## config.mk

```make
export PLATFORM = ihp-sg13g2
export DESIGN_NAME = spi_master_nbit
export DESIGN_NICKNAME = d
export VERILOG_FILES = /design/src/rtl/spi_master_nbit.sv
export SDC_FILE = /design/constraint.sdc
export NUM_CORES = 1
export LEC_CHECK = 0
export BUFFER_PORTS_ARGS = -buffer_cell sg13g2_buf_2
export CAP_MARGIN = 10
export CORE_MARGIN = 24
export CORE_UTILIZATION = 55
export DETAILED_ROUTE_END_ITERATION = 8
export GPL_TIMING_DRIVEN = 0
export PLACE_DENSITY_LB_ADDON = 0.08
export SLEW_MARGIN = 20
export SYNTH_ARGS = -nofsm -noshare
export SYNTH_HDL_FRONTEND = slang
export SYNTH_SLANG_ARGS = --single-unit
```

## constraint.sdc

```tcl
create_clock -name clk -period 1.8 [get_ports clk]
set_input_delay 0.09 -clock clk [delete_from_list [all_inputs] [get_ports clk]]
set_output_delay 0.09 -clock clk [all_outputs]
set_load 0.01 [all_outputs]
```

## src/rtl/spi_master_nbit.sv

```systemverilog
// SPI mode-0 master with runtime packet length (1..NBITS), NCS active-low chip selects
// and a programmable SCLK half-period; val/rdy on the core side.
module spi_master_nbit #(
  parameter int unsigned NBITS       = 32,
  parameter int unsigned NCS         = 2,
  parameter int unsigned HALF_PERIOD = 1,
  localparam int unsigned PW         = $clog2(NBITS) + 1,
  localparam int unsigned AW         = (NCS > 1) ? $clog2(NCS) : 1
) (
  input  logic             clk,
  input  logic             reset,
  input  logic             recv_val,
  output logic             recv_rdy,
  input  logic [NBITS-1:0] recv_msg,
  output logic             send_val,
  input  logic             send_rdy,
  output logic [NBITS-1:0] send_msg,
  input  logic             packet_size_val,
  output logic             packet_size_rdy,
  input  logic [PW-1:0]    packet_size_msg,
  input  logic             cs_addr_val,
  output logic             cs_addr_rdy,
  input  logic [AW-1:0]    cs_addr_msg,
  output logic [NCS-1:0]   cs,
  output logic             sclk,
  output logic             mosi,
  input  logic             miso
);

  localparam int unsigned CW = (HALF_PERIOD > 1) ? $clog2(HALF_PERIOD) : 1;

  typedef enum logic [2:0] {
    StIdle,
    StCsSetup,
    StSclkHigh,
    StSclkLow,
    StDone
  } state_e;

  state_e           state_q, state_d;
  logic [CW-1:0]    cnt_q;
  logic [PW-1:0]    bit_q;
  logic [PW-1:0]    n_q;
  logic [PW-1:0]    size_q;
  logic [AW-1:0]    cs_reg_q;
  logic [AW-1:0]    sel_q;
  logic [NBITS-1:0] tx_q;
  logic [NBITS-1:0] rx_q;
  logic             sclk_q;
  logic [NCS-1:0]   cs_q, cs_d;
  logic             phase_end;
  logic             active_q, active_d;
  logic             idle;
  logic [AW-1:0]    sel_next;

  assign idle      = (state_q == StIdle);
  assign phase_end = (cnt_q == CW'(HALF_PERIOD - 1));
  assign active_q  = (state_q == StCsSetup) || (state_q == StSclkHigh) || (state_q == StSclkLow);
  assign active_d  = (state_d == StCsSetup) || (state_d == StSclkHigh) || (state_d == StSclkLow);
  // The CS register is latched on the handshake, so the entry cycle must look at it directly.
  assign sel_next  = idle ? cs_reg_q : sel_q;

  always_comb begin
    state_d = state_q;
    unique case (state_q)
      StIdle:     if (recv_val) state_d = StCsSetup;
      StCsSetup:  if (phase_end) state_d = StSclkHigh;
      StSclkHigh: if (phase_end) state_d = StSclkLow;
      StSclkLow:  if (phase_end) state_d = (bit_q == n_q - PW'(1)) ? StDone : StSclkHigh;
      StDone:     if (send_rdy) state_d = StIdle;
      default:    state_d = StIdle;
    endcase
  end

  always_comb begin
    cs_d = '1;
    for (int i = 0; i < NCS; i++) begin
      if (active_d && (i == int'(sel_next))) cs_d[i] = 1'b0;
    end
  end

  always_ff @(posedge clk) begin
    if (reset) begin
      state_q  <= StIdle;
      cnt_q    <= '0;
      bit_q    <= '0;
      n_q      <= '0;
      size_q   <= PW'(NBITS);
      cs_reg_q <= '0;
      sel_q    <= '0;
      tx_q     <= '0;
      rx_q     <= '0;
      sclk_q   <= 1'b0;
      cs_q     <= '1;
    end else begin
      state_q <= state_d;
      sclk_q  <= (state_d == StSclkHigh);
      cs_q    <= cs_d;
      cnt_q   <= (state_d != state_q) ? '0 : cnt_q + CW'(1);
      if (idle && recv_val) begin
        // Left-align the n-bit payload so mosi is always the MSB of tx_q.
        tx_q  <= recv_msg << (PW'(NBITS) - size_q);
        rx_q  <= '0;
        n_q   <= size_q;
        sel_q <= cs_reg_q;
        bit_q <= '0;
      end
      if (state_q == StSclkHigh && cnt_q == '0) rx_q <= {rx_q[NBITS-2:0], miso};
      if (state_q == StSclkHigh && phase_end) tx_q <= tx_q << 1;
      if (state_q == StSclkLow && phase_end) bit_q <= bit_q + PW'(1);
      if (idle && packet_size_val) begin
        size_q <= (packet_size_msg == '0 || packet_size_msg > PW'(NBITS)) ?
                  PW'(NBITS) : packet_size_msg;
      end
      if (idle && cs_addr_val && (int'(cs_addr_msg) < int'(NCS))) cs_reg_q <= cs_addr_msg;
    end
  end

  always_comb begin
    recv_rdy        = idle && !reset;
    packet_size_rdy = idle && !reset;
    cs_addr_rdy     = idle && !reset;
    send_val        = (state_q == StDone) && !reset;
    send_msg        = reset ? '0 : rx_q;
    cs              = reset ? '1 : cs_q;
    sclk            = sclk_q && !reset;
    mosi            = active_q && !reset && tx_q[NBITS-1];
  end

endmodule

```

==> results of run 1 <==
flip-flops by register name, summed over array words and instances, names as in the netlist, 2 cells and up:
name	cells
bit_q	6
cs_q	2
n_q	6
rx_q	32
size_q	6
state_q	3
tx_q	32
worst paths after layout:
check                                       startpoint                endpoint  slack (ns)  cells past startpoint
worst max register to register  size_q[1]$_SDFFE_PP0P_   tx_q[21]$_SDFFE_PP0P_        0.07                     11
worst max-delay path            size_q[1]$_SDFFE_PP0P_   tx_q[21]$_SDFFE_PP0P_        0.07                     11
worst min register to register      sel_q$_SDFFE_PP0P_      sel_q$_SDFFE_PP0P_        0.30                      2
worst min-delay path                packet_size_msg[0]  size_q[0]$_SDFFE_PP0P_        0.02                      3
stage by stage:
| step | std cells | hold WS [ns] | setup TNS [ns] |
|---|---|---|---|
| global placement | 832 | 0.266 | 0 |
| finish | 916 | 0.0177 | 0 |
| detailed placement | 878 | 0.270 | -4.23 |
| global route | 916 | 0.0195 | -0.0640 |
| floorplan | 750 | 0.196 | 0 |
| CTS | 910 | 0.00340 | 0 |
synthesized netlist by cell type (all sizes together), types with 8 or more instances:
cell type	number	share of area, %
dfrbpq	91	41
a21oi	67	5.6
buf	64	5.5
inv	57	2.8
a22oi	54	5.4
nand2	51	3.4
nor2b	46	3.8
mux2	36	6.0
nor2	33	2.2
mux4	32	11
o21ai	20	1.7
a221oi	19	2.5
and2	19	1.6
nand3	13	1.1
nor3	8	0.86
power by group:
group          internal, uW  switching, uW
Clock                  1340            606
Combinational           462            560
Sequential             2880           36.9
cell type report:
class,count,area share [%]
Multi-Input combinational cell,447,40.5
Sequential cell,91,32.5
Timing Repair Buffer,144,9.81
Clock buffer,17,5.47
Tie cell,91,4.82
Buffer,64,4.43
Inverter,57,2.26
Clock inverter,5,0.199
cell families (layout without fill, tap and decap cells):
family | count (synthesis) | count (layout)
xor gates and xnor gates | 8 | 8
muxes | 68 | 68
and+or+nand+nor | 205 | 205
AOI/OAI and AO/OA | 166 | 166
other | 1 | 91
buffers and inverters | 121 | 287
DFF | 91 | 91
per-layer routing:
layer | vias to the layer above | GRT usage [%]
Metal1 | 2873 | -
Metal2 | 2688 | 25.1
Metal3 | 221 | 13.6
Metal4 | 5 | 0.396
Metal5 | - | 0
worst reg2reg max path, stage delays in order, from the launching register on:
cell      delay [ns]
dfrbpq_1        0.19
buf_4           0.09
buf_2           0.12
o21ai_1         0.13
and2_1          0.12
buf_2           0.08
buf_4           0.13
buf_1           0.12
buf_2           0.15
mux2_1          0.21
a221oi_1        0.20
nor2_1          0.06
what timing repair did:
action	4_1_cts	5_1_grt
pin swaps	3	4
hold buffers	8	0
setup buffers	2	6
setup endpoints to repair	26	31
resized for setup	13	13
hold endpoints to repair	7	0
==> flow_metrics.tcl, run 1 <==
set metrics [dict create \
    synth_comb_area_leader "multiplexers" \
    dpl.hpwl_um 20700 \
    fillers 913 \
    fmax_mhz 579 \
    n_tap_cell 0 \
    finalWorstSetupSlack_ns 0.0741 \
    wl_metal3_um 10400 \
    first_global_vias 5736 \
    path_delay_family "buffers and inverters" \
    maxSlewHeadroom_pct 88.9 \
    crit_chain "buf_4 > buf_2 > o21ai_1 > and2_1 > buf_2 > buf_4 > buf_1 > buf_2 > mux2_1 > a221oi_1 > nor2_1" \
    layout-drive-gt1-share_pct 15.9 \
    clock_latency_ns 0.30 \
    initial_core_util_pct 57.1 \
    post-route-util_pct 71.6 \
    final_common_cell "buf_2" \
    nNetsFinal 959 \
    cts.sinks 91 \
    worstPathMaxFanout 8 \
    wire_per_inst_um 27.8 \
    die_h_um 189 \
    layout_common_cells "105 x buf_2, 91 x dfrbpq_1, 91 x tiehi" \
    grt.total_usage_pct 9.44 \
    antenna_found_initial 0 \
    slew_violations 0 \
    powerDensity_mw_per_mm2 429 \
    ys.flop_type "dfrbpq_1" \
    violations "max-fanout violations" \
    maxCapViolCount 0 \
    multiInputGateArea_mm2 0.00555 \
    ys_seq_area_share_pct 40.8 \
    synthSimpleGateAreaFrac_pct 16.7 \
    fin_skew_ns 0.0128 \
    num_antenna_cells 0 \
    ys_types 35 \
    ys_ff_latch 91 \
    critPathSlowestCell "mux2_1" \
    path_buf_inv 6 \
    power_uw 5880 \
    place_congestion 0.540 \
    drc 0 \
    clockBufferDepth 2 \
    area_growth_pct 25.5 \
    finalSetupViolCount 0 \
    synth_warnings 1 \
    io_buffers 82 \
    netlist_instances 660 \
    place_area_mm2 0.0127 \
    io_pins 86 \
    worstPathRequired_ns 1.98 \
    worst_pin_slew_ns 0.278 \
    synth_xor_area_share_pct 1.06 \
    rsz0062_at_grt "true" \
    synth-compound-area-share_pct 15.9 \
    num_vias 5787 \
    drt-initial-drc-count 524 \
    cts_root_buf "buf_8" \
    end_kind "flop" \
    worstSetupPathType "flop to flop" \
    wl_metal2_um 13600 \
    p_leak_uw 0.422 \
    die_w_um 189 \
    grt_first_pass_wirelength_um 39000 \
    crit_top_cell "buf_2" \
    grt_max_degree 17 \
    dp_worst_setup_slack_ns -0.412 \
    first_pass_iters 4 \
    hold_viol_final 0 \
    fanout_violations 1 \
    metal4WireLength_um 1470 \
    crit_path_start_kind "flop" \
    outcome "complete, but fails checks" \
    peakVddDrop_v 0.00846 \
    dieArea_mm2 0.0357 \
    netlist_area_mm2 0.0109 \
    syn_avg_cell_area_um2 16.5 \
    slowest_delay_ns 0.21 \
    hold_class "input port to flop" \
    viasPerCell 6.32 \
    htree_levels 4 \
    top_layer_used "Metal5" \
    design_area_mm2 0.0137 \
    drt-total-wl_um 25500 \
    synth_mux_area_share_pct 17.1 \
    cts_tree "done" \
    clk_pin_slew_ns 0.03 \
    period_minus_slack_ns 1.73 \
    fin_crit_sh_pct 95.9 \
    seqCellArea_mm2 0.00446 \
    crit_arrival_ns 1.90 \
    rows 36 \
    core_mm2 0.0191 \
    ant_nets 0 \
    grt_overflow 0 \
    cts_buffers 17 \
]
No activity file was read; power rests on OpenSTA's default activity.
==> run 2: changes to the inputs <==
--- a/config.mk
+++ b/config.mk
@@ -9,6 +9,7 @@
 export CAP_MARGIN = 10
 export CORE_MARGIN = 24
 export CORE_UTILIZATION = 55
+export CTS_CLUSTER_SIZE = 6
 export DETAILED_ROUTE_END_ITERATION = 8
 export GPL_TIMING_DRIVEN = 0
 export PLACE_DENSITY_LB_ADDON = 0.08
==> constraint.sdc (replaced) <==
create_clock -name clk -period 2 [get_ports clk]
set_input_delay 0.6 -clock clk [delete_from_list [all_inputs] [get_ports clk]]
set_output_delay 0.6 -clock clk [all_outputs]
set_load 0.01 [all_outputs]
==> run 2 against run 1 <==
Compared with the run above: combinational power down 11%; worst setup slack better by 0.0031 ns; clock skew down 0.00090 ns; largest cell class unchanged; critical endpoint is now sclk; global-route usage about the same; the run still ends with max-fanout violations unresolved; routed wire length down 0.59%; count of clock-buffer cells in the layout unchanged.
==> flow_metrics.tcl, run 2 (synthesis gave the netlist of run 1 again) <==
set metrics [dict create \
    maxCapViolCount 0 \
    reg_top3 "rx_q (32), tx_q (32)" \
    antenna_found_initial 0 \
    period_minus_slack_ns 1.92 \
    die_h_um 189 \
    final_common_cell "buf_2" \
    finalSetupViolCount 0 \
    die_w_um 189 \
    grt_overflow 0 \
    fin_crit_sh_pct 96.1 \
    core_mm2 0.0191 \
    p_comb_share_pct 17.1 \
    io_buffers 82 \
    layout_common_cells "105 x buf_2, 91 x dfrbpq_1, 91 x tiehi" \
    peakVddDrop_v 0.00813 \
    power.switching_uw 1080 \
    end_kind "primary output" \
    rows 36 \
    layout-drive-gt1-share_pct 16.5 \
    fin_skew_ns 0.0119 \
    hold_class "flop to flop" \
    nNetsFinal 947 \
    seq_power_share_pct 49.7 \
    drt-total-wl_um 25300 \
    powerDensity_mw_per_mm2 390 \
    initial_core_util_pct 57.1 \
    first_pass_iters 4 \
    place_congestion 0.540 \
    grt.total_usage_pct 9.39 \
    n_tap_cell 0 \
    grt_max_degree 17 \
    violations "max-fanout violations" \
    clock_latency_ns 0.30 \
    clockBufferDepth 2 \
    drt-initial-drc-count 468 \
    maxSlewHeadroom_pct 88.8 \
    drc 0 \
    dieArea_mm2 0.0357 \
    outcome "complete, but fails checks" \
    num_vias 5733 \
    first_global_vias 5707 \
    power.internal_uw 4190 \
    fmax_mhz 520 \
    hold_viol_final 0 \
    worstPathRequired_ns 1.40 \
    cts_hold_buf 0 \
    crit_path_start_kind "input port" \
    io_pins 86 \
    p_leak_uw 0.430 \
    fin_setup_tns_ns 0 \
    num_antenna_cells 0 \
    worstSetupPathType "input port to primary output" \
    htree_levels 4 \
    cts.sinks 91 \
    slew_violations 0 \
    cts_tree "done" \
    clockPowerShare_pct 33.2 \
    cts_buffers 17 \
    rsz0062_at_grt "false" \
    ant_nets 0 \
    crit_arrival_ns 1.32 \
    wire_per_inst_um 28.0 \
    swShare_pct 20.5 \
    cts_root_buf "buf_8" \
    clk_pin_slew_ns 0.03 \
    post-route-util_pct 70.8 \
    grt_first_pass_wirelength_um 38700 \
    viasPerCell 6.34 \
    worstPathMaxFanout 8 \
    worst_pin_slew_ns 0.280 \
    fanout_violations 1 \
    dpl.hpwl_um 20700 \
    area_growth_pct 24.0 \
]
run 2: critical path: stages:
cell and delay (ns):
buf_1 0.10, buf_4 0.14, buf_1 0.11, buf_1 0.13, buf_8 0.11, nor2b_1 0.04
buf_2 0.08
run 2: layout make-up:
type / count / area [um2]
buffer: 64 / 599
clock buffer: 17 / 749
clock inverter: 5 / 27.2
fill: 920 / 5600
inverter: 57 / 312
multi-input combinational: 447 / 5580
sequential: 91 / 4460
tie: 91 / 660
timing repair buffer: 132 / 1160
run 2: path summary, 6_finish.rpt:
path	from	to	slack, ns	cells after the start
max	reset	sclk	0.08	7
max reg2reg	size_q[1]$_SDFFE_PP0P_	tx_q[25]$_SDFFE_PP0P_	0.12	11
min reg2reg	sel_q$_SDFFE_PP0P_	sel_q$_SDFFE_PP0P_	0.30	2
min	sel_q$_SDFFE_PP0P_	sel_q$_SDFFE_PP0P_	0.30	2
run 2: per-stage QoR:
step	setup WS, ns	hold slack, ns	power (uW)	area [um2]	std cells
floorplan	0.262	0.277	3240	11600	750
global placement	-0.0961	0.287	3450	12300	832
detailed placement	-0.212	0.294	3520	12700	878
CTS	0.00477	0.301	5280	13500	901
global route	0.00685	0.312	5450	13500	904
finish	0.0771	0.301	5280	13500	904
run 2: power groups by stage:
stage / Combinational, uW / Sequential (uW) / Clock [uW]
floorplan: 612 / 2630 / 0
global placement: 805 / 2640 / 0
detailed placement: 874 / 2650 / 0
CTS: 881 / 2620 / 1780
global route: 984 / 2630 / 1840
finish: 904 / 2620 / 1750
run 2: routing by layer:
| layer | track usage (%) | up-vias | routed length (um) | part of all wire (%) |
|---|---|---|---|---|
| Metal1 | - | 2848 | - | - |
| Metal2 | 24.8 | 2685 | 13600 | 54 |
| Metal3 | 13.6 | 197 | 10400 | 41 |
| Metal4 | 0.495 | 3 | 1310 | 5.2 |
| Metal5 | 0 | - | 23 | 0.091 |
run 2: timing repair:
| item | CTS | global route |
|---|---|---|
| setup endpoints to repair | 30 | 29 |
| endpoints found under the hold margin | 0 | 0 |
| pin swaps | 1 | 1 |
| gates resized for setup | 7 | 18 |
| setup buffers | 1 | 3 |
==> run 3: changes to the inputs <==
--- a/config.mk
+++ b/config.mk
@@ -9,6 +9,7 @@
 export CAP_MARGIN = 10
 export CORE_MARGIN = 24
 export CORE_UTILIZATION = 55
+export CTS_BUF_LIST = sg13g2_buf_4 sg13g2_buf_8
 export CTS_CLUSTER_SIZE = 6
 export DETAILED_ROUTE_END_ITERATION = 8
 export GPL_TIMING_DRIVEN = 0
==> constraint.sdc (replaced) <==
create_clock -name clk -period 2 [get_ports clk]
set_input_delay 0.2 -clock clk [delete_from_list [all_inputs] [get_ports clk]]
set_output_delay 0.2 -clock clk [all_outputs]
set_load 0.01 [all_outputs]
==> run 3 against run 2 <==
Compared with the run above: the flow still finishes with violations (max-fanout violations); final area is 3.0% lower; via count fell by 0.59%; critical endpoint is now tx_q[21]$_SDFFE_PP0P_; worst hold slack lost 0.16 ns; cell count did not move; largest cell class unchanged; largest power group unchanged; worst setup slack better by 0.023 ns; critical path type is now flop to flop; power fell by 13%; core utilization decreased by 2.1 points.
==> flow_metrics.tcl, run 3 (synthesis gave the netlist of run 1 again) <==
set metrics [dict create \
    hold_viol_final 0 \
    rsz0062_at_grt "false" \
    worstPathRequired_ns 2.11 \
    min_to "rx_q[0]$_SDFFE_PP0P_" \
    wire_per_inst_um 27.7 \
    rows 36 \
    drc 0 \
    place_area_mm2 0.0127 \
    crit_chain "buf_4 > buf_1 > o21ai_1 > and2_1 > buf_2 > buf_2 > buf_1 > buf_1 > mux2_1 > a221oi_1 > nor2_1" \
    fin_cells 904 \
    grt_first_pass_wirelength_um 38300 \
    wl_metal2_um 13200 \
    io_pins 86 \
    fillers 962 \
    clockBufferDepth 2 \
    reg_top3 "rx_q (32), tx_q (32)" \
    first_global_vias 5653 \
    fin_crit_sh_pct 95.0 \
    rrSetupSlack_ns 0.1 \
    io_buffers 82 \
    hold_class "input port to flop" \
    ant_nets 0 \
    layout-drive-gt1-share_pct 15.0 \
    core_mm2 0.0191 \
    n_tap_cell 0 \
    fanout_violations 1 \
    critPathSlowestCell "mux2_1" \
    cts.sinks 91 \
    viasPerCell 6.30 \
    nNetsFinal 947 \
    cts_root_buf "buf_8" \
    maxCapViolCount 0 \
    worstSetupPathType "flop to flop" \
    worstRegToRegCells 11 \
    peakVddDrop_v 0.0129 \
    hp-start "miso" \
    outcome "complete, but fails checks" \
    p_leak_uw 0.441 \
    violations "max-fanout violations" \
    worst_pin_slew_ns 0.285 \
    maxSlewHeadroom_pct 88.6 \
    finalSetupViolCount 0 \
    fin_skew_ns 0.00696 \
    period_minus_slack_ns 1.90 \
    die_h_um 189 \
    num_vias 5699 \
    layout_common_cells "101 x buf_2, 91 x dfrbpq_1, 91 x tiehi" \
    crit_top_cell "buf_1" \
    slew_violations 0 \
    dieArea_mm2 0.0357 \
    worstPathMaxFanout 8 \
    hold_depth 3 \
    powerDensity_mw_per_mm2 350 \
    finalWorstSetupSlack_ns 0.0998 \
    reg2reg_from "size_q[1]$_SDFFE_PP0P_" \
    fmax_mhz 526 \
    design_area_mm2 0.0131 \
    wl_metal3_um 10400 \
    grt_overflow 0 \
    area_growth_pct 20.3 \
    clock_latency_ns 0.23 \
    dp_worst_setup_slack_ns -0.212 \
    place_congestion 0.540 \
    r2r-end "tx_q[21]$_SDFFE_PP0P_" \
    cts_tree "done" \
    antenna_found_initial 0 \
    htree_levels 4 \
    num_antenna_cells 0 \
    dpl.hpwl_um 20700 \
    clk_pin_slew_ns 0.03 \
    metal4WireLength_um 1440 \
    first_pass_iters 4 \
    crit_path_start_kind "flop" \
    die_w_um 189 \
    slowest_delay_ns 0.23 \
    crit_arrival_ns 2.01 \
    grt_max_degree 17 \
    drt-total-wl_um 25000 \
    final_common_cell "buf_2" \
    initial_core_util_pct 57.1 \
    cts_hold_buf 0 \
    end_kind "flop" \
    grt.total_usage_pct 9.34 \
    drt-initial-drc-count 514 \
    dp.cells 878 \
    cts_buffers 17 \
]
## run 3: worst max path at each step
| stage | slack, ns | cells after the start | startpoint | to |
|---|---|---|---|---|
| floorplan | 0.67 | 8 | size_q[0]$_SDFFE_PP0P_ | tx_q[17]$_SDFFE_PP0P_ |
| global placement | 0.42 | 7 | size_q[1]$_SDFFE_PP0P_ | tx_q[30]$_SDFFE_PP0P_ |
| detailed placement | -0.21 | 11 | size_q[0]$_SDFFE_PP0P_ | tx_q[30]$_SDFFE_PP0P_ |
| CTS | 0.007 | 11 | size_q[0]$_SDFFE_PP0P_ | tx_q[30]$_SDFFE_PP0P_ |
| global route | 0.006 | 11 | size_q[1]$_SDFFE_PP0P_ | tx_q[21]$_SDFFE_PP0P_ |
| finish | 0.1 | 11 | size_q[1]$_SDFFE_PP0P_ | tx_q[21]$_SDFFE_PP0P_ |
## run 3: area by class of cell
cell class	count	area [um2]	share of cell area, %
timing repair buffer	132	1130	8.61
buffer	64	599	4.56
sequential	91	4460	33.9
inverter	57	310	2.36
clock buffer	17	401	3.05
tie	91	660	5.03
clock inverter	5	27.2	0.207
multi-input combinational	447	5550	42.2
## run 3: metal layers
metal   global-route usage (%)  share of wire [%]
Metal2                    24.8                 53
Metal3                    13.5                 42
Metal4                   0.396                5.8
Metal5                       0                  0
## run 3: timing repair
action / 4_1_cts / 5_1_grt
resized for setup: 5 / 4
setup endpoints to repair: 11 / 7
pin swaps: 1 / 1
setup buffers: 1 / 3
endpoints found under the hold margin: 0 / 0
## run 3: worst max-delay path: cells and delay by family (launching register included)
kind            cells  cell delay [ns]
compound gates      2             0.36
buf+inv             6             0.81
flops               1             0.20
mux                 1             0.23
simple gates        2             0.18
## run 3: power breakdown
group	internal, uW	total, uW	switching (uW)
combinational	397	897	501
sequential	2590	2620	33.2
clock	626	1080	450
total	3610	4590	983
## run 3: through the flow
step	total power [uW]	util [%]	TNS [ns]	hold WS [ns]
after floorplan	3240	-	0	0.277
after global placement	3450	64.4	0	0.287
after detailed placement	3520	66.1	-0.751	0.294
after CTS	4600	68.4	0	0.133
after global routing	4770	68.6	0	0.127
final	4590	68.6	0	0.145
